The PDK used here is ASAP7 with modified .lib files: the timing, capacitance and power values were changed, while the .lef, .gds and wire RC files are unchanged. All results below are for the modified .lib, and differ from what the original PDK gives.

## src/rtl/cpu_types_pkg.sv

```systemverilog
// Shared datapath types: machine word, RAM handshake state and the memory
// arbiter's state encoding.
package cpu_types_pkg;

  localparam int WORD_W = 32;

  typedef logic [WORD_W-1:0] word_t;

  typedef enum logic [1:0] {
    FREE   = 2'd0,
    BUSY   = 2'd1,
    ACCESS = 2'd2,
    ERROR  = 2'd3
  } ramstate_t;

  typedef enum logic [1:0] {
    IDLE   = 2'd0,
    IGRANT = 2'd1,
    DGRANT = 2'd2
  } arb_state_t;

endpackage

```

## src/rtl/memory_arbiter.sv

```systemverilog
// Shares one single-ported RAM between instruction fetch and data memory.
// Data wins ties; a saturating streak counter forces a fetch through after STARVE_MAX data grants.
module memory_arbiter
  import cpu_types_pkg::*;
#(
  parameter int STARVE_MAX = 4
) (
  input  logic        CLK,
  input  logic        nRST,
  input  logic        iREN,
  input  logic [31:0] iaddr,
  output logic        iwait,
  output logic [31:0] iload,
  input  logic        dREN,
  input  logic        dWEN,
  input  logic [31:0] daddr,
  input  logic [31:0] dstore,
  output logic        dwait,
  output logic [31:0] dload,
  output logic        ramREN,
  output logic        ramWEN,
  output logic [31:0] ramaddr,
  output logic [31:0] ramstore,
  input  logic [31:0] ramload,
  input  ramstate_t   ramstate,
  output logic [1:0]  dbg_state,
  output logic [3:0]  dbg_streak
);

  localparam int SW = $clog2(STARVE_MAX + 1);

  // Handshake: a requester raises its enable(s) and holds address/data steady;
  // the access completes in the one cycle its wait is low, then the enable may drop.
  arb_state_t    state;
  arb_state_t    next_state;
  logic [SW-1:0] streak;
  logic          i_done;
  logic          d_done;
  logic          d_req;
  logic          starved;

  assign d_req   = dREN | dWEN;
  assign starved = iREN && (streak == SW'(STARVE_MAX));

  always_comb begin
    next_state = state;
    ramREN     = 1'b0;
    ramWEN     = 1'b0;
    ramaddr    = '0;
    ramstore   = '0;
    i_done     = 1'b0;
    d_done     = 1'b0;
    case (state)
      IDLE: begin
        if (d_req && !starved) begin
          next_state = DGRANT;
        end else if (iREN) begin
          next_state = IGRANT;
        end
      end
      IGRANT: begin
        ramREN  = iREN;
        ramaddr = iaddr;
        if (!iREN) begin
          next_state = IDLE;
        end else if (ramstate == ACCESS) begin
          i_done     = 1'b1;
          next_state = IDLE;
        end
      end
      DGRANT: begin
        ramWEN   = dWEN;
        ramREN   = dREN & ~dWEN;
        ramaddr  = daddr;
        ramstore = dstore;
        if (!d_req) begin
          next_state = IDLE;
        end else if (ramstate == ACCESS) begin
          d_done     = 1'b1;
          next_state = IDLE;
        end
      end
      default: next_state = IDLE;
    endcase
  end

  assign iwait      = ~i_done;
  assign dwait      = ~d_done;
  assign iload      = ramload;
  assign dload      = ramload;
  assign dbg_state  = state;
  assign dbg_streak = 4'(streak);

  always_ff @(posedge CLK or negedge nRST) begin
    if (!nRST) begin
      state  <= IDLE;
      streak <= '0;
    end else begin
      state <= next_state;
      if (i_done || (state == IDLE && !iREN)) begin
        streak <= '0;
      end else if (d_done && iREN && streak != SW'(STARVE_MAX)) begin
        streak <= streak + SW'(1);
      end
    end
  end

endmodule

```

## config.mk

```make
export PLATFORM = asap7
export DESIGN_NAME = memory_arbiter
export DESIGN_NICKNAME = d
export VERILOG_FILES = /design/src/rtl/cpu_types_pkg.sv /design/src/rtl/memory_arbiter.sv
export SDC_FILE = /design/constraint.sdc
export NUM_CORES = 1
export LEC_CHECK = 0
export BC_NLDM_LIB_FILES = /design/modified/asap7sc7p5t_AO_RVT_FF_nldm_211120.lib /design/modified/asap7sc7p5t_INVBUF_RVT_FF_nldm_220122.lib /design/modified/asap7sc7p5t_OA_RVT_FF_nldm_211120.lib /design/modified/asap7sc7p5t_SIMPLE_RVT_FF_nldm_211120.lib /design/modified/asap7sc7p5t_SEQ_RVT_FF_nldm_220123.lib
export BUFFER_PORTS_ARGS = -buffer_cell BUFx4_ASAP7_75t_R
export CAP_MARGIN = 20
export CORE_MARGIN = 1.2
export CORE_UTILIZATION = 31
export CORNER = BC
export DETAILED_ROUTE_END_ITERATION = 16
export GPL_TIMING_DRIVEN = 0
export HOLD_SLACK_MARGIN = 15.0
export MAX_ROUTING_LAYER = M5
export PLACE_DENSITY = 0.88
export SYNTH_ARGS = -nofsm -noshare
export SYNTH_HDL_FRONTEND = slang
export SYNTH_SLANG_ARGS = --single-unit
```

## constraint.sdc

```tcl
# times in ps, capacitances in fF
create_clock -name CLK -period 224 [get_ports CLK]
set_input_delay 22.4 -clock CLK [delete_from_list [all_inputs] [get_ports CLK]]
set_output_delay 22.4 -clock CLK [all_outputs]
set_load 5 [all_outputs]
```

## asap7_excerpts/config.mk

```make
# Excerpt of asap7/config.mk
# A value set with ?= is a default, which the design's own settings replace.
export DONT_USE_CELLS          = *x1p*_ASAP7* *xp*_ASAP7*
export DONT_USE_CELLS          += SDF* ICG*
export IO_PLACER_H             ?= M4
export IO_PLACER_V             ?= M5
export PLACE_DENSITY ?= 0.60
export MIN_ROUTING_LAYER       ?= M2
export MIN_CLK_ROUTING_LAYER   ?= M4
export MAX_ROUTING_LAYER       ?= M7
```

## asap7_excerpts/tech.lef

```lef
# Excerpt of asap7/lef/asap7_tech_1x_201209.lef
LAYER M1
  TYPE ROUTING ;
  DIRECTION VERTICAL ;
  PITCH 0.036 ;
  WIDTH 0.018 ;
END M1
LAYER M2
  TYPE ROUTING ;
  DIRECTION HORIZONTAL ;
  WIDTH 0.018 ;
  PITCH 0.045 0.036 ;
END M2
LAYER M3
  TYPE ROUTING ;
  DIRECTION VERTICAL ;
  PITCH 0.036 ;
  WIDTH 0.018 ;
END M3
LAYER M4
  TYPE ROUTING ;
  DIRECTION HORIZONTAL ;
  PITCH 0.048 ;
  WIDTH 0.024 ;
END M4
LAYER M5
  TYPE ROUTING ;
  DIRECTION VERTICAL ;
  PITCH 0.048 ;
  WIDTH 0.024 ;
END M5
LAYER M6
  TYPE ROUTING ;
  DIRECTION HORIZONTAL ;
  PITCH 0.064 ;
  WIDTH 0.032 ;
END M6
LAYER M7
  TYPE ROUTING ;
  DIRECTION VERTICAL ;
  PITCH 0.064 ;
  WIDTH 0.032 ;
  TYPE ROUTING ;
  DIRECTION VERTICAL ;
END M7
# Excerpt of asap7/lef/asap7sc7p5t_28_R_1x_220121a.lef
SITE asap7sc7p5t
  CLASS CORE ;
  SIZE 0.054 BY 0.270 ;
END asap7sc7p5t
```

## asap7_excerpts/setRC.tcl

```tcl
# Excerpt of asap7/setRC.tcl
# kohm/um and fF/um, for estimates until the routed wires are extracted.
set_layer_rc -layer M2 -resistance 4.62311E-02 -capacitance 1.84542E-01
set_layer_rc -layer M3 -resistance 3.63251E-02 -capacitance 1.53955E-01
set_layer_rc -layer M4 -resistance 2.03083E-02 -capacitance 1.89434E-01
set_layer_rc -layer M5 -resistance 1.93005E-02 -capacitance 1.71593E-01
set_layer_rc -layer M6 -resistance 1.18619E-02 -capacitance 1.76146E-01
set_layer_rc -layer M7 -resistance 1.25311E-02 -capacitance 1.47030E-01
set_wire_rc -signal -resistance 3.23151E-02 -capacitance 1.73323E-01
set_wire_rc -clock -resistance 5.13971E-02 -capacitance 1.44549E-01
```

## asap7_excerpts/modified/cells.lib

```liberty
/* Modified .lib (not the original ASAP7 values) */
/* An excerpt, not the whole library; the values are the modified ones that the flow read. It holds,
   for a selection of cell families, the type with the most instances after synthesis of run 1. It
   also covers part of the worst setup path after synthesis of run 1. Delay tables are given for
   some arcs of that path, cut to the rows and columns near its slews and loads. Where several
   tables fit an arc's edges, the slowest sets its delay; tables that set no delay on this path are
   left out. The other tables are samples, cut to their first index points. Units and nominal
   conditions, the same in each file, are given once. Other cells, attributes and tables are
   omitted. */
/* /design/modified/asap7sc7p5t_AO_RVT_FF_nldm_211120.lib (modified) */
library (asap7sc7p5t_AO_RVT_FF_nldm_211120) {
  delay_model : table_lookup;
  capacitive_load_unit (1,ff);
  leakage_power_unit : "1pW";
  time_unit : "1ps";
  voltage_unit : "1V";
  input_threshold_pct_fall : 50;
  input_threshold_pct_rise : 50;
  nom_voltage : 0.77;
  output_threshold_pct_fall : 50;
  output_threshold_pct_rise : 50;
  slew_lower_threshold_pct_fall : 10;
  slew_lower_threshold_pct_rise : 10;
  slew_upper_threshold_pct_fall : 90;
  slew_upper_threshold_pct_rise : 90;
  lu_table_template (delay_template_7x7_x1) {
    variable_1 : input_net_transition;
    variable_2 : total_output_net_capacitance;
  }
  power_lut_template (power_template_7x7_x1) {
    variable_1 : input_transition_time;
    variable_2 : total_output_net_capacitance;
  }
  cell (AO22x1_ASAP7_75t_R) {
    area : 0.13122;
    leakage_power () {
      value : 127.942;
    }
    pin (Y) {
      direction : output;
      function : "(A1 * A2) + (B1 * B2)";
      max_capacitance : 46.08;
      timing () {
        related_pin : "A2";
        timing_sense : positive_unate;
        timing_type : combinational;
        when : "(A1 * !B1 * B2)";
        cell_rise (delay_template_7x7_x1) {
          index_1 ("5, 10, 20");
          index_2 ("2.88, 5.76, 11.52");
          values ( \
            "22.8805, 30.7936, 46.0445", \
            "24.2837, 32.2121, 47.4652", \
            "27.1161, 35.0427, 50.3062" \
          );
        }
      }
      internal_power () {
        related_pin : "B2";
        when : "(!A1 * !A2 * B1)";
        rise_power (power_template_7x7_x1) {
          index_1 ("5, 10");
          index_2 ("0.72, 1.44");
          values ( \
            "0.166263, 0.173062", \
            "0.160622, 0.167024" \
          );
        }
      }
    }
    pin (A1) {
      direction : input;
      capacitance : 0.469087;
    }
    pin (A2) {
      direction : input;
      capacitance : 0.509735;
    }
    pin (B1) {
      direction : input;
      capacitance : 0.496619;
    }
    pin (B2) {
      direction : input;
      capacitance : 0.526726;
    }
  }
}
/* /design/modified/asap7sc7p5t_INVBUF_RVT_FF_nldm_220122.lib (modified) */
library (asap7sc7p5t_INVBUF_RVT_FF_nldm_211120) {
  lu_table_template (delay_template_7x7_x1) {
    variable_1 : input_net_transition;
    variable_2 : total_output_net_capacitance;
  }
  power_lut_template (power_template_7x7_x1) {
    variable_1 : input_transition_time;
    variable_2 : total_output_net_capacitance;
  }
  cell (BUFx2_ASAP7_75t_R) {
    area : 0.0729;
    leakage_power () {
      value : 109.593;
    }
    pin (Y) {
      direction : output;
      function : "A";
      max_capacitance : 92.16;
      timing () {
        related_pin : "A";
        timing_sense : positive_unate;
        timing_type : combinational;
        cell_rise (delay_template_7x7_x1) {
          index_1 ("10, 20");
          index_2 ("1.44, 2.88, 5.76");
          values ( \
            "13.8, 16.0146, 19.9541", \
            "16.4234, 18.6242, 22.5537" \
          );
        }
      }
      internal_power () {
        related_pin : "A";
        rise_power (power_template_7x7_x1) {
          index_1 ("5, 10, 20");
          index_2 ("1.44, 2.88, 5.76");
          values ( \
            "0.241078, 0.25208, 0.263757", \
            "0.233862, 0.243442, 0.254558", \
            "0.227736, 0.234428, 0.240383" \
          );
        }
      }
    }
    pin (A) {
      direction : input;
      capacitance : 0.54819;
    }
  }
  cell (INVx1_ASAP7_75t_R) {
    area : 0.04374;
    leakage_power () {
      value : 52.8382;
    }
    pin (Y) {
      direction : output;
      function : "!A";
      max_capacitance : 46.08;
      timing () {
        related_pin : "A";
        timing_sense : negative_unate;
        timing_type : combinational;
        cell_rise (delay_template_7x7_x1) {
          index_1 ("20, 40");
          index_2 ("2.88, 5.76");
          values ( \
            "11.895, 17.5216", \
            "15.8661, 22.6504" \
          );
        }
      }
    }
    pin (A) {
      direction : input;
      capacitance : 0.779436;
    }
  }
}
/* /design/modified/asap7sc7p5t_OA_RVT_FF_nldm_211120.lib (modified) */
library (asap7sc7p5t_OA_RVT_FF_nldm_211120) {
  lu_table_template (delay_template_7x7_x1) {
    variable_1 : input_net_transition;
    variable_2 : total_output_net_capacitance;
  }
  cell (OA21x2_ASAP7_75t_R) {
    area : 0.10206;
    leakage_power () {
      value : 285.327;
    }
    pin (Y) {
      direction : output;
      function : "(A1 * B) + (A2 * B)";
      max_capacitance : 92.16;
      timing () {
        related_pin : "A1";
        timing_sense : positive_unate;
        timing_type : combinational;
        cell_rise (delay_template_7x7_x1) {
          index_1 ("5, 10, 20");
          index_2 ("1.44, 2.88");
          values ( \
            "10.8883, 12.65", \
            "11.9057, 13.6678", \
            "13.8563, 15.6003" \
          );
        }
      }
    }
    pin (A1) {
      direction : input;
      capacitance : 0.587439;
    }
    pin (A2) {
      direction : input;
      capacitance : 0.616065;
    }
    pin (B) {
      direction : input;
      capacitance : 0.604505;
    }
  }
}
/* /design/modified/asap7sc7p5t_SIMPLE_RVT_FF_nldm_211120.lib (modified) */
library (asap7sc7p5t_SIMPLE_RVT_FF_nldm_250407) {
  lu_table_template (delay_template_7x7) {
    variable_1 : input_net_transition;
    variable_2 : total_output_net_capacitance;
  }
  power_lut_template (power_template_7x7) {
    variable_1 : input_transition_time;
    variable_2 : total_output_net_capacitance;
  }
  cell (AND2x2_ASAP7_75t_R) {
    area : 0.08748;
    pin (Y) {
      direction : output;
      function : "(A * B)";
      max_capacitance : 92.16;
      timing () {
        related_pin : "A";
        timing_sense : positive_unate;
        timing_type : combinational;
        cell_rise (delay_template_7x7) {
          index_1 ("20, 40");
          index_2 ("2.88, 5.76");
          values ( \
            "19.9057, 24.2429", \
            "22.4671, 26.8813" \
          );
        }
      }
    }
    pin (A) {
      direction : input;
      capacitance : 0.571182;
    }
    pin (B) {
      direction : input;
      capacitance : 0.582781;
    }
  }
  cell (AND3x1_ASAP7_75t_R) {
    area : 0.08748;
    cell_leakage_power : 98.6579;
    leakage_power () {
      value : 98.6579;
    }
    pin (Y) {
      direction : output;
      function : "(A * B * C)";
      max_capacitance : 46.08;
      internal_power () {
        related_pin : "C";
        rise_power (power_template_7x7) {
          index_1 ("5, 10, 20");
          index_2 ("0.72, 1.44");
          values ( \
            "0.40558, 0.416594", \
            "0.393621, 0.404516", \
            "0.382525, 0.389652" \
          );
        }
      }
    }
    pin (A) {
      direction : input;
      capacitance : 0.659855;
    }
    pin (B) {
      direction : input;
      capacitance : 0.618571;
    }
    pin (C) {
      direction : input;
      capacitance : 0.651871;
    }
  }
  cell (NAND2x1_ASAP7_75t_R) {
    area : 0.08748;
    cell_leakage_power : 141.664;
    leakage_power () {
      value : 141.664;
    }
    pin (Y) {
      direction : output;
      function : "(!A) + (!B)";
      max_capacitance : 46.08;
      timing () {
        related_pin : "A";
        timing_sense : negative_unate;
        timing_type : combinational;
        cell_rise (delay_template_7x7) {
          index_1 ("5, 10, 20");
          index_2 ("0.72, 1.44, 2.88");
          values ( \
            "4.88561, 6.14704, 8.59906", \
            "5.91821, 7.18717, 9.65588", \
            "7.74541, 9.25527, 11.8213" \
          );
        }
      }
    }
    pin (A) {
      direction : input;
      capacitance : 1.11135;
    }
    pin (B) {
      direction : input;
      capacitance : 1.11297;
    }
  }
  cell (NOR2x1_ASAP7_75t_R) {
    area : 0.08748;
    cell_leakage_power : 91.7458;
    leakage_power () {
      value : 91.7458;
    }
    pin (Y) {
      direction : output;
      function : "(!A * !B)";
      max_capacitance : 46.08;
      timing () {
        related_pin : "A";
        timing_sense : negative_unate;
        timing_type : combinational;
        cell_rise (delay_template_7x7) {
          index_1 ("5, 10, 20");
          index_2 ("0.72, 1.44, 2.88");
          values ( \
            "3.91273, 5.00209, 7.13275", \
            "4.61554, 5.73967, 7.88099", \
            "5.52098, 6.86126, 9.24061" \
          );
        }
      }
    }
    pin (A) {
      direction : input;
      capacitance : 1.25286;
    }
    pin (B) {
      direction : input;
      capacitance : 1.26982;
    }
  }
  cell (OR5x1_ASAP7_75t_R) {
    area : 0.11664;
    cell_leakage_power : 133.104;
    leakage_power () {
      value : 133.104;
    }
    pin (Y) {
      direction : output;
      function : "(A) + (B) + (C) + (D) + (E)";
      max_capacitance : 46.08;
      timing () {
        related_pin : "A";
        timing_sense : positive_unate;
        timing_type : combinational;
        cell_rise (delay_template_7x7) {
          index_1 ("5, 10");
          index_2 ("0.72, 1.44, 2.88");
          values ( \
            "7.26396, 8.56178, 10.9169", \
            "8.18442, 9.48207, 11.8429" \
          );
        }
      }
    }
    pin (A) {
      direction : input;
      capacitance : 0.709175;
    }
    pin (B) {
      direction : input;
      capacitance : 0.653097;
    }
    pin (C) {
      direction : input;
      capacitance : 0.650593;
    }
    pin (D) {
      direction : input;
      capacitance : 0.6511;
    }
    pin (E) {
      direction : input;
      capacitance : 0.702061;
    }
  }
  cell (TIEHIx1_ASAP7_75t_R) {
    area : 0.04374;
    cell_leakage_power : 2.06698;
    leakage_power () {
      value : 2.06698;
    }
    pin (H) {
      direction : output;
      function : "1";
    }
  }
}
/* /design/modified/asap7sc7p5t_SEQ_RVT_FF_nldm_220123.lib (modified) */
library (asap7sc7p5t_SEQ_RVT_FF_nldm_220123) {
  lu_table_template (delay_template_7x7) {
    variable_1 : input_net_transition;
    variable_2 : total_output_net_capacitance;
  }
  cell (DFFASRHQNx1_ASAP7_75t_R) {
    area : 0.37908;
    leakage_power () {
      value : 232.619;
    }
    pin (QN) {
      direction : output;
      function : "IQN";
      max_capacitance : 46.08;
      timing () {
        related_pin : "CLK";
        timing_sense : non_unate;
        timing_type : rising_edge;
        cell_fall (delay_template_7x7) {
          index_1 ("5, 10");
          index_2 ("2.88, 5.76");
          values ( \
            "35.535, 42.8563", \
            "36.7038, 44.0229" \
          );
        }
      }
    }
    pin (CLK) {
      direction : input;
      capacitance : 0.533341;
    }
    pin (D) {
      direction : input;
      capacitance : 0.660835;
    }
    pin (RESETN) {
      direction : input;
      capacitance : 0.851084;
    }
    pin (SETN) {
      direction : input;
      capacitance : 1.23433;
    }
    ff (IQN,IQNN) {
      clear : "!SETN";
      clocked_on : "CLK";
      next_state : "!D";
      preset : "!RESETN";
    }
  }
}
```

The following results are with the modified .lib, not the original.
; Yosys cells after proc, flatten, opt, wreduce, memory -nomap -nowiden
; Index checks and enable logic that the tools add are counted.
[word_totals]
regBits = 5
elab_cells = 41
in_bits = 135
out_inout_bits = 138
[classes]
eq_ne = 6
n_addsub = 1
n_reduce_logical = 10
bitwise = 5
mux = 17
[op_table]
columns = op, n
row1 = $pmux 32 s2, 1
row2 = $mux 32, 1
row3 = $mux 2, 5
row4 = $mux 1, 6
row5 = $mux 3, 2
row6 = $ne 3x3->1 const B, 2
row7 = $pmux 2 s3, 1
row8 = $logic_and 1x1->1, 5
row9 = $eq 2x2->1 const B, 2
row10 = $add 3x1->3 const B, 1
row11 = $eq 3x3->1 const B, 1
row12 = $not 1->1, 3
row13 = $eq 2x1->1 const B, 1
row14 = $logic_not 1->1, 2
row15 = $logic_not 2->1, 1
row16 = $pmux 1 s2, 1
row17 = $reduce_bool 2->1, 1
row18 = $and 1x1->1, 1
row19 = $logic_or 1x1->1, 1
row20 = $or 1x1->1, 1

; Longest topological paths before layout
; Gate-level depths: netlist of run 1.
[logic_depth]
ltp_word = 8
ltp_mapped = 5
depth_no_buf = 5

; Least setup slack after synthesis of run 1
; OpenSTA, ideal clock, no wires.
[synth_path]
path_type = register -> output
from = register state[0], in the netlist dbg_state[0]
to = output ramaddr[10]
arrival_ps = 129.6
path_slack_ps = 72.0
required_time_ps = 201.6
path_stages_with_launch = 5
path_cell_list = DFFASRHQNx1 -> INVx1 -> AND2x2 -> BUFx2 -> AO22x1
[synth_via]
elab_chain_cells = 2
elab_cells_between_ends = 3
cone_classes = eq/ne (2) / mux (1)
[synth_lines]
columns = item, line
row1 = from (decl), memory_arbiter.sv:34  ; arb_state_t state;
row2 = from (signal assigned), memory_arbiter.sv:99  ; state <= next_state;
row3 = $eq 2x2->1 or $eq 2x1->1 (tied branches), memory_arbiter.sv:53  ; case (state)
row4 = $pmux 32 s2 *, memory_arbiter.sv:53
row5 = to (decl), memory_arbiter.sv:22  ; output logic [31:0] ramaddr,
; Mark *: on every way between the ends. The rest lies on a longest branch, timed or not.

; Worst setup path in the final report of run 1
[layout_path]
from = register state[0], in the netlist dbg_state[0]
to = output ramstore[19]
[layout_via]
elab_chain_cells = 2
[layout_lines]
columns = item, line
row1 = $eq 2x2->1, memory_arbiter.sv:53
row2 = $mux 32, memory_arbiter.sv:53
row3 = to (decl), memory_arbiter.sv:23  ; output logic [31:0] ramstore,
; Every way passes these cells.

; Cells and area after synthesis of run 1, for the excerpt's cell types
[synth_cell_usage]
columns = cell_type, n, total_area_um2
row1 = BUFx2, 78, 5.686
row2 = AND3x1, 35, 3.062
row3 = AO22x1, 32, 4.199
row4 = INVx1, 9, 0.394
row5 = DFFASRHQNx1, 5, 1.895
row6 = OA21x2, 5, 0.510
row7 = OR5x1, 2, 0.233
row8 = AND2x2, 2, 0.175
row9 = NOR2x1, 2, 0.175
row10 = NAND2x1, 1, 0.087
row11 = TIEHIx1, 1, 0.044
row12 = other types (14), 19, 2.420
row13 = total, 191, 18.881

; Cell delays on the worst setup path before layout of run 1
; OpenSTA, ideal clock, no wires.
[synth_path_start]
path_type = register -> output
launch_clk_at_ps = 0.0
[synth_path_arcs]
columns = cell_type, arc, edges, input_slew_ps, output_load_fF, arc_delay_ps, t_out_ps
row1 = DFFASRHQNx1, CLK->QN, rise->fall, 0.0, 3.80, 36.7, 36.7
row2 = INVx1, A->Y, fall->rise, 23.7, 5.57, 18.1, 54.8
row3 = AND2x2, A->Y, rise->rise, 27.2, 3.80, 22.2, 77.0
row4 = BUFx2, A->Y, rise->rise, 15.6, 5.03, 20.4, 97.5
row5 = AO22x1, A2->Y, rise->rise, 17.3, 5.00, 32.2, 129.6
[synth_capture]
arrival_ps = 129.6
required_time_ps = 201.6
path_slack_ps = 72.0

The following results are with the modified .lib, not the original.
==> results.toml, run 1 <==
[outcome]
outcome = "finished, final reports clean"

[detailed_routing]
ant_nets = 0
drc_errors = 0
drtIter0Drc = 46
vias = 2813
firstDrtPassIters = 2
wl_per_cell_um = 2.08
vias_per_cell = 5.67
routed_wl_mm = 1.03

[cts]
postCtsSetupRepairBufs = 0
numCtsBuffers = 3
worstSkewPairLatency_ps = 24
cts_tree = "done"
clock-sinks = 5
cts.path.max_buffers = 2
cts.clk_slew.worst_paths_ps = 8
cts_max_level = 1
root_buffer = "BUFx2"

[power_and_ir_drop]
seqPwrFrac_pct = 5.5
pwr-share-comb_pct = 90.1
switching_share_pct = 45.7
switching_power_uw = 393
vdd_ir_drop_max_uv = 3750
power_frac_clock_pct = 4.4
power_density_nw_per_um2 = 18900
power.internal_uw = 468
power.leakage_uw = 0.0403

[finish]
final_util_pct = 77.9
layout.nets = 576
fillers = 314
syn2layout_area_growth_pct = 141
finalNonFillerCells = 496
antenna_cells = 0
drive_gt1_share_pct = 77.5
postLayoutCellArea_um2 = 45.5

[timing]
rsz0062_at_grt = "no"
finalMaxSlewViolations = 0
skew_ps = 0.905
min_period_ps = 184
max_slew_margin_pct = 89.3
hold_viol_final = 0
tightest_slew_ps = 34.2
setup_slack_ps = 40.0
fmax_mhz = 5430
setup_viol = 0
setup_tns_ps = 0
period_share_pct = 82.1

[place]
dp.cells = 489
io_buffers = 238
dp_slack_ps = 66.9
gp_congestion = 0.635
hpwl_um = 980
dpl_cell_area_um2 = 45.0

[synthesis]
netlist.area_leader.share_pct = 30.1
netlist_area_um2 = 18.9
ys_warn_count = 1
yosys.area.top_type = "BUFx2"
postSynthAreaPerCell_um2 = 0.0989
synth_area_leaders = "BUFx2, AO22x1, AND3x1"
yosysSeqAreaShare_pct = 10.0
ys_types = 25
synth_seq_cells = 5
synthCells = 191

[die]
rows = 28
die_height_um = 10.2
die_area_um2 = 104
start_util_pct = 32.3
io_pins = 273
design.core.area_um2 = 58.4
die_w_um = 10.2

[global_routing]
grt_pass1_wl_mm = 1.45
grt_max_degree = 11
grt_use_total_pct = 14.8
grt-ovfl-total = 0
first_global_vias = 2842

[setup_path]
required_ps = 202
startpoint_type = "flip-flop"
crit_arrival_ps = 162
critPathKind = "reg -> out"
crit_path_end_kind = "primary output"
worst-path-max-fanout = 10

[min_path]
hp-class = "in -> async"

[run]
max_cap_violations = 0
==> per-stage QoR <==
| stage | power [uW] | hold WS, ps |
|---|---|---|
| global route | 888 | 23.2 |
| global placement | 824 | 25.8 |
| detailed placement | 828 | 26.0 |
| floorplan | 496 | 9.55 |
| CTS | 867 | 15.3 |
| finish | 862 | 24.2 |
==> cells by family (layout without fill, tap and decap cells) <==
kind of cell	count (synthesis)	after routing	synth area share, %
DFF	5	5	10.0
buffers and inverters	90	335	34.2
AOI/OAI and AO/OA	44	44	30.2
and+or+nand+nor	50	50	25.1
other	2	6	0.463
==> cells in the mapped netlist (all sizes together) <==
master	instances
NAND2	1
AO31	2
OA21	5
TIEHI	1
AO32	2
OR5	2
AND4	1
BUF	80
OR3	1
TIELO	1
AO22	32
OR2	1
INV	10
AND3	37
OR4	2
AO21	2
OAI21	1
NOR2	2
AND5	1
DFFASRHQN	5
AND2	2
==> cell type report <==
class,count,area (um2),share of cell area [%]
flip-flops and latches,5,1.90,4.17
repair buffers,241,24.5,53.9
multi-input cells,94,10.4,22.9
inverters,10,0.481,1.06
clock buffers,4,0.292,0.641
tie cells,6,0.262,0.577
plain buffers,80,5.98,13.1
well taps,56,1.63,3.59
==> layer usage <==
layer  vias to the layer above  GRT usage (%)  wire, um
M1                        1107              -         -
M2                        1241           17.8       258
M3                         345           19.5       374
M4                         120           12.8       277
M5                           0           6.95       120
M6                           0              -         0
M7                           -              -         0
==> sequential cells by signal (all words and copies together), names as in the netlist <==
register and cells:
streak 3, dbg_state 2
==> path summary, 6_finish.rpt <==
kind | from | endpoint | slack (ps) | cells after the start
worst max-delay path | dbg_state[0]$_DFFE_PN0P_ | ramstore[19] | 40 | 4
worst min-delay path | nRST | dbg_state[0]$_DFFE_PN0P_ | 24 | 3
worst max register to register | dbg_state[1]$_DFFE_PN0P_ | streak[2]$_DFFE_PN0P_ | 86 | 4
worst min register to register | dbg_state[1]$_DFFE_PN0P_ | dbg_state[0]$_DFFE_PN0P_ | 47 | 1
max in group asynchronous | nRST | streak[1]$_DFFE_PN0P_ | 191 | 3
min in group CLK | dREN | dbg_state[1]$_DFFE_PN0P_ | 27 | 3
==> worst max-delay path, cell delays in order, from the launching register on <==
cell,delay (ps)
DFFASRHQNx1,40
BUFx2,27
BUFx2,26
AND3x1,21
BUFx4,20
==> power groups by stage <==
stage	Combinational [uW]	Clock, uW	Sequential (uW)
final	776	38.0	47.5
after global routing	800	40.8	47.9
after CTS	781	38.6	47.4
after floorplan	449	0	46.7
after global placement	776	0	47.7
after detailed placement	780	0	47.9
==> timing repair <==
action	in CTS	in global routing
endpoints found under the hold margin	5	1
gates resized for setup	0	0
hold buffers	2	1
==> cells in the final DEF (no fill, tap or decap), types with 2 or more instances in the layout <==
| cell | Yosys | routed |
|---|---|---|
| OR5x1 | 2 | 2 |
| BUFx2 | 78 | 85 |
| NOR2x1 | 2 | 2 |
| DFFASRHQNx1 | 5 | 5 |
| AO22x1 | 32 | 32 |
| INVx1 | 9 | 9 |
| AO32x1 | 2 | 2 |
| AO31x2 | 2 | 2 |
| AND3x2 | 2 | 2 |
| AND3x1 | 35 | 35 |
| TIEHIx1 | 1 | 5 |
| BUFx6f | 2 | 2 |
| AND2x2 | 2 | 2 |
| AO21x1 | 2 | 2 |
| OA21x2 | 5 | 5 |
| BUFx4 | 0 | 238 |
Power figures use the tool's default switching activity.
==> inputs of run 2 (changes only) <==
CORE_UTILIZATION = 29   (was 31)
PLACE_DENSITY = 0.83   (was 0.88)
clock period = 179 ps   (was 224 ps; I/O delays follow)
The following results are with the modified .lib, not the original.
==> run 2 against run 1 <==
First-iteration DRC count rose by 46%. Register-to-register slack got worse by 45 ps. Count of clock-buffer cells in the layout did not move. Total power rose by 27%. Sequential share of layout area barely moved. Sequential cell count did not move. Critical path depth rose by 1. Global-route usage fell by 0.75 points. Hold slack got worse by 6.0 ps. Highest routed layer unchanged.
==> results.toml, run 2 (synthesized netlist as in run 1, its figures left out) <==
[outcome]
outcome = "finished, final reports clean"

[power_and_ir_drop]
vdd_ir_drop_max_uv = 5000
power_density_nw_per_um2 = 23900
power.leakage_uw = 0.0409

[timing]
period_share_pct = 96.6
min_period_ps = 173
finalMaxSlewViolations = 0
hold_viol_final = 0
rsz0062_at_grt = "yes"
setup_viol = 0
tightest_slew_ps = 33.3
fmax_mhz = 5780
max_slew_margin_pct = 89.6
setup_tns_ps = 0
skew_ps = 0.888

[detailed_routing]
m4_length_um = 247
wl_m2_um = 299
firstDrtPassIters = 3
dr_wl_m3_um = 377
vias = 2837
routed_wl_mm = 1.03
ant_nets = 0
vias_per_cell = 5.69
wl_per_cell_um = 2.06
drc_errors = 0
drtIter0Drc = 67

[cts]
root_buffer = "BUFx2"
numCtsBuffers = 3
clock-sinks = 5
cts_max_level = 1
cts.path.max_buffers = 2
cts_tree = "done"
worstSkewPairLatency_ps = 25
cts.clk_slew.worst_paths_ps = 9

[setup_path]
startpoint_type = "flip-flop"
crit_arrival_ps = 155
crit_path_end_kind = "primary output"
worst-path-max-fanout = 10
critPathKind = "reg -> out"
required_ps = 161
r2r_cells = 4

[die]
die_area_um2 = 110
start_util_pct = 30.2
io_pins = 273
die_w_um = 10.5
rows = 29
die_height_um = 10.5
design.core.area_um2 = 62.6

[run]
max_cap_violations = 0

[global_routing]
grtUsagem2_pct = 18.5
grt-ovfl-total = 0
grt-busiest-layer = "M2"
grt_max_degree = 11
use_m3_pct = 17.8
first_global_vias = 2824
grtUsagem4_pct = 11.6
grt_pass1_wl_mm = 1.49
grt_use_total_pct = 14.0

[finish]
final_cell_mix = "BUFx4, BUFx2, AND3x1"
layout.nets = 577
final_util_pct = 73.3
fillers = 343
largest_register_ff_count = 3
syn2layout_area_growth_pct = 143
top_register = "streak"
drive_gt1_share_pct = 77.6
layout_commonest_cell = "BUFx4"
antenna_cells = 0

[place]
gp_congestion = 0.637
io_buffers = 238
hpwl_um = 960

[min_path]
hp-class = "in -> async"
-- run 2: stage by stage --
stage / worst slack [ps] / power (uW) / hold slack (ps) / instance area (um2) / cells
2_1_floorplan: 31.5 / 620 / 5.05 / 19.1 / 195
3_3_place_gp: 26.5 / 1030 / 21.3 / 45.0 / 491
3_5_place_dp: 26.4 / 1040 / 21.3 / 45.0 / 491
4_1_cts: 0.236 / 1090 / 18.3 / 45.7 / 499
5_1_grt: -0.667 / 1130 / 17.9 / 45.8 / 499
6_report: 6.00 / 1100 / 18.2 / 45.8 / 499
-- run 2: final timing paths --
kind	from	end	slack (ps)
min in group CLK	dREN	dbg_state[1]$_DFFE_PN0P_	23
hold / removal	nRST	dbg_state[1]$_DFFE_PN0P_	18
setup / recovery	dbg_state[1]$_DFFE_PN0P_	ramstore[23]	6
max in group asynchronous	nRST	streak[2]$_DFFE_PN0P_	152
hold reg to reg	dbg_state[1]$_DFFE_PN0P_	dbg_state[0]$_DFFE_PN0P_	47
setup reg to reg	dbg_state[1]$_DFFE_PN0P_	streak[2]$_DFFE_PN0P_	41
-- run 2: cell type report --
cell class / count / area [um2] / share of cell area (%)
repair buffers: 242 / 24.6 / 53.7
multi-input cells: 94 / 10.5 / 22.9
plain buffers: 80 / 6.12 / 13.4
flip-flops and latches: 5 / 1.90 / 4.13
well taps: 58 / 1.69 / 3.69
inverters: 10 / 0.481 / 1.05
clock buffers: 4 / 0.292 / 0.636
tie cells: 6 / 0.262 / 0.573
-- run 2: repair_timing --
item	CTS	global route
hold buffers	3	0
gates resized for setup	2	9
hold endpoints to repair	6	0
setup endpoints to repair	7	47
setup buffers	1	0
-- run 2: where the power goes --
part / internal (uW) / switching (uW) / leakage (uW)
Sequential: 49.6 / 9.39 / 0.000640
Clock: 31.3 / 17.8 / 0.000219
Combinational: 519 / 470 / 0.0401
Total: 600 / 497 / 0.0409
-- run 2: metal layers --
layer  part of all wire [%]  up-vias
M7                        0        -
M6                        0        0
M5                      9.9        0
M4                       24      117
M3                       37      354
M2                       29     1257
M1                        -     1109
-- run 2: worst max-delay path: stages, from the launching register on --
cell         delay, ps
DFFASRHQNx1         37
INVx1               14
BUFx6f              17
BUFx3               19
AND3x1              20
BUFx4               21
==> inputs of run 3 (changes only) <==
BUFFER_PORTS_ARGS = not set   (was -buffer_cell BUFx4_ASAP7_75t_R)
CORE_UTILIZATION = 35   (was 29)
DONT_BUFFER_PORTS = 1   (was not set)
GPL_ROUTABILITY_DRIVEN = 0   (was not set)
PLACE_DENSITY = not set   (was 0.83)
The following results are with the modified .lib, not the original.
==> run 3 against run 2 <==
Hold slack worse by 0.90 ps. Via count down 30%. Global-route usage down 1.7 points. Combinational power decreased by 34%. Die area decreased by 13%. Critical path depth is 1 lower. Final cell count down 47%. Non-clock buffer count fell by 231. Routed wire length is 22% lower. First-iteration DRC count stayed put. Sequential share of layout area up 4.4 points. Clock power barely moved.
==> results.toml, run 3 (synthesized netlist as in run 1, its figures left out) <==
[cts]
numCtsBuffers = 3
cts.clk_slew.worst_paths_ps = 9
cts.path.max_buffers = 2
clock-sinks = 5
cts_tree = "done"
root_buffer = "BUFx2"
cts_max_level = 1
worstSkewPairLatency_ps = 25

[timing]
hold_viol_final = 0
setup_tns_ps = 0
max_slew_margin_pct = 87.8
fmax_mhz = 5720
min_period_ps = 175
skew_ps = 1.18
finalMaxSlewViolations = 0
tightest_slew_ps = 38.9
setup_viol = 0
hold_slack_ps = 17.3
period_share_pct = 97.6
rsz0062_at_grt = "yes"

[finish]
top_register = "streak"
final_cell_mix = "BUFx2, AO22x2, AND3x1"
syn2layout_area_growth_pct = 17.9
final_util_pct = 43.5
layout_commonest_cell = "BUFx2"
drive_gt1_share_pct = 71.4
largest_register_ff_count = 3
layout.nets = 346
antenna_cells = 0

[min_path]
hp-class = "in -> reg"
hold_path_depth = 3

[setup_path]
critPathKind = "reg -> out"
r2r_cells = 5
r2r_slack_ps = 40
worst-path-max-fanout = 10
required_ps = 161
crit_path_end_kind = "primary output"
startpoint_type = "flip-flop"
crit_arrival_ps = 157

[detailed_routing]
wl_m2_um = 274
drc_errors = 0
firstDrtPassIters = 2
ant_nets = 0
vias = 1987
vias_per_cell = 7.58
routed_wl_um = 806
m4_length_um = 133
dr_wl_m3_um = 292
drtIter0Drc = 67
wl_per_cell_um = 3.08

[die]
rows = 26
die_area_um2 = 94.9
die_height_um = 9.74
design.core.area_um2 = 51.2
start_util_pct = 36.9
io_pins = 273
die_w_um = 9.74

[power_and_ir_drop]
total_power_uw = 760
switching_power_uw = 453
power_density_nw_per_um2 = 34100
switching_share_pct = 59.6
pwr-share-comb_pct = 85.8
power.internal_uw = 307
power.leakage_uw = 0.0197
vdd_ir_drop_max_uv = 4300
seqPwrFrac_pct = 7.8
power_frac_clock_pct = 6.5

[place]
io_buffers = 0
hpwl_um = 720

[global_routing]
first_global_vias = 2020
grt_pass1_wl_mm = 1.14
grt_max_degree = 11
grt-ovfl-total = 0
grt_use_total_pct = 12.3

[outcome]
outcome = "finished, final reports clean"

[run]
max_cap_violations = 0
-- run 3: power groups by stage --
| stage | logic, uW | registers [uW] | clock network [uW] |
|---|---|---|---|
| after floorplan | 562 | 58.4 | 0 |
| after global placement | 599 | 60.0 | 0 |
| after detailed placement | 598 | 59.9 | 0 |
| after CTS | 649 | 58.9 | 49.1 |
| after global routing | 669 | 59.9 | 50.7 |
| final | 652 | 59.1 | 49.1 |
-- run 3: layout make-up --
| type | count | area [um2] |
|---|---|---|
| Buffer | 80 | 5.99 |
| Clock buffer | 4 | 0.292 |
| Fill cell | 273 | 28.9 |
| Inverter | 10 | 0.496 |
| Multi-Input combinational cell | 94 | 11.0 |
| Sequential cell | 5 | 1.90 |
| Tap cell | 52 | 1.52 |
| Tie cell | 6 | 0.262 |
| Timing Repair Buffer | 11 | 0.816 |
-- run 3: final timing paths --
kind                                               start                  endpoint
worst max-delay path            dbg_state[0]$_DFFE_PN0P_                ramaddr[8]
min in group asynchronous                           nRST     streak[2]$_DFFE_PN0P_
worst min register to register     streak[2]$_DFFE_PN0P_     streak[2]$_DFFE_PN0P_
worst min-delay path                                iREN     streak[0]$_DFFE_PN0P_
max in group asynchronous                           nRST     streak[1]$_DFFE_PN0P_
worst max register to register     streak[2]$_DFFE_PN0P_  dbg_state[0]$_DFFE_PN0P_
-- run 3: critical path, cell delays in order (launching register included) --
cell and delay (ps):
DFFASRHQNx1 39, INVx2 12, AND2x2 23, BUFx2 25
AO22x2 29
-- run 3: stage by stage --
stage	setup WS (ps)	instance area, um2	std cells
floorplan	31.5	19.1	195
global placement	17.6	20.6	247
detailed placement	17.8	20.6	247
CTS	3.87	22.1	262
global route	-0.821	22.3	262
finish	4.23	22.3	262
-- run 3: routing by layer --
layer	track usage (%)	vias up	share of wire (%)
M4	5.78	126	17
M2	18.8	890	34
M7	-	-	0
M3	15.9	324	36
M6	-	0	0
M1	-	647	-
M5	6.74	0	13
-- run 3: what timing repair did --
item | CTS | global route
setup buffers | 1 | 0
pin swaps | 0 | 1
resized for setup | 31 | 9
endpoints found under the hold margin | 7 | 0
endpoints found under the setup margin | 30 | 26
hold buffers | 10 | 0
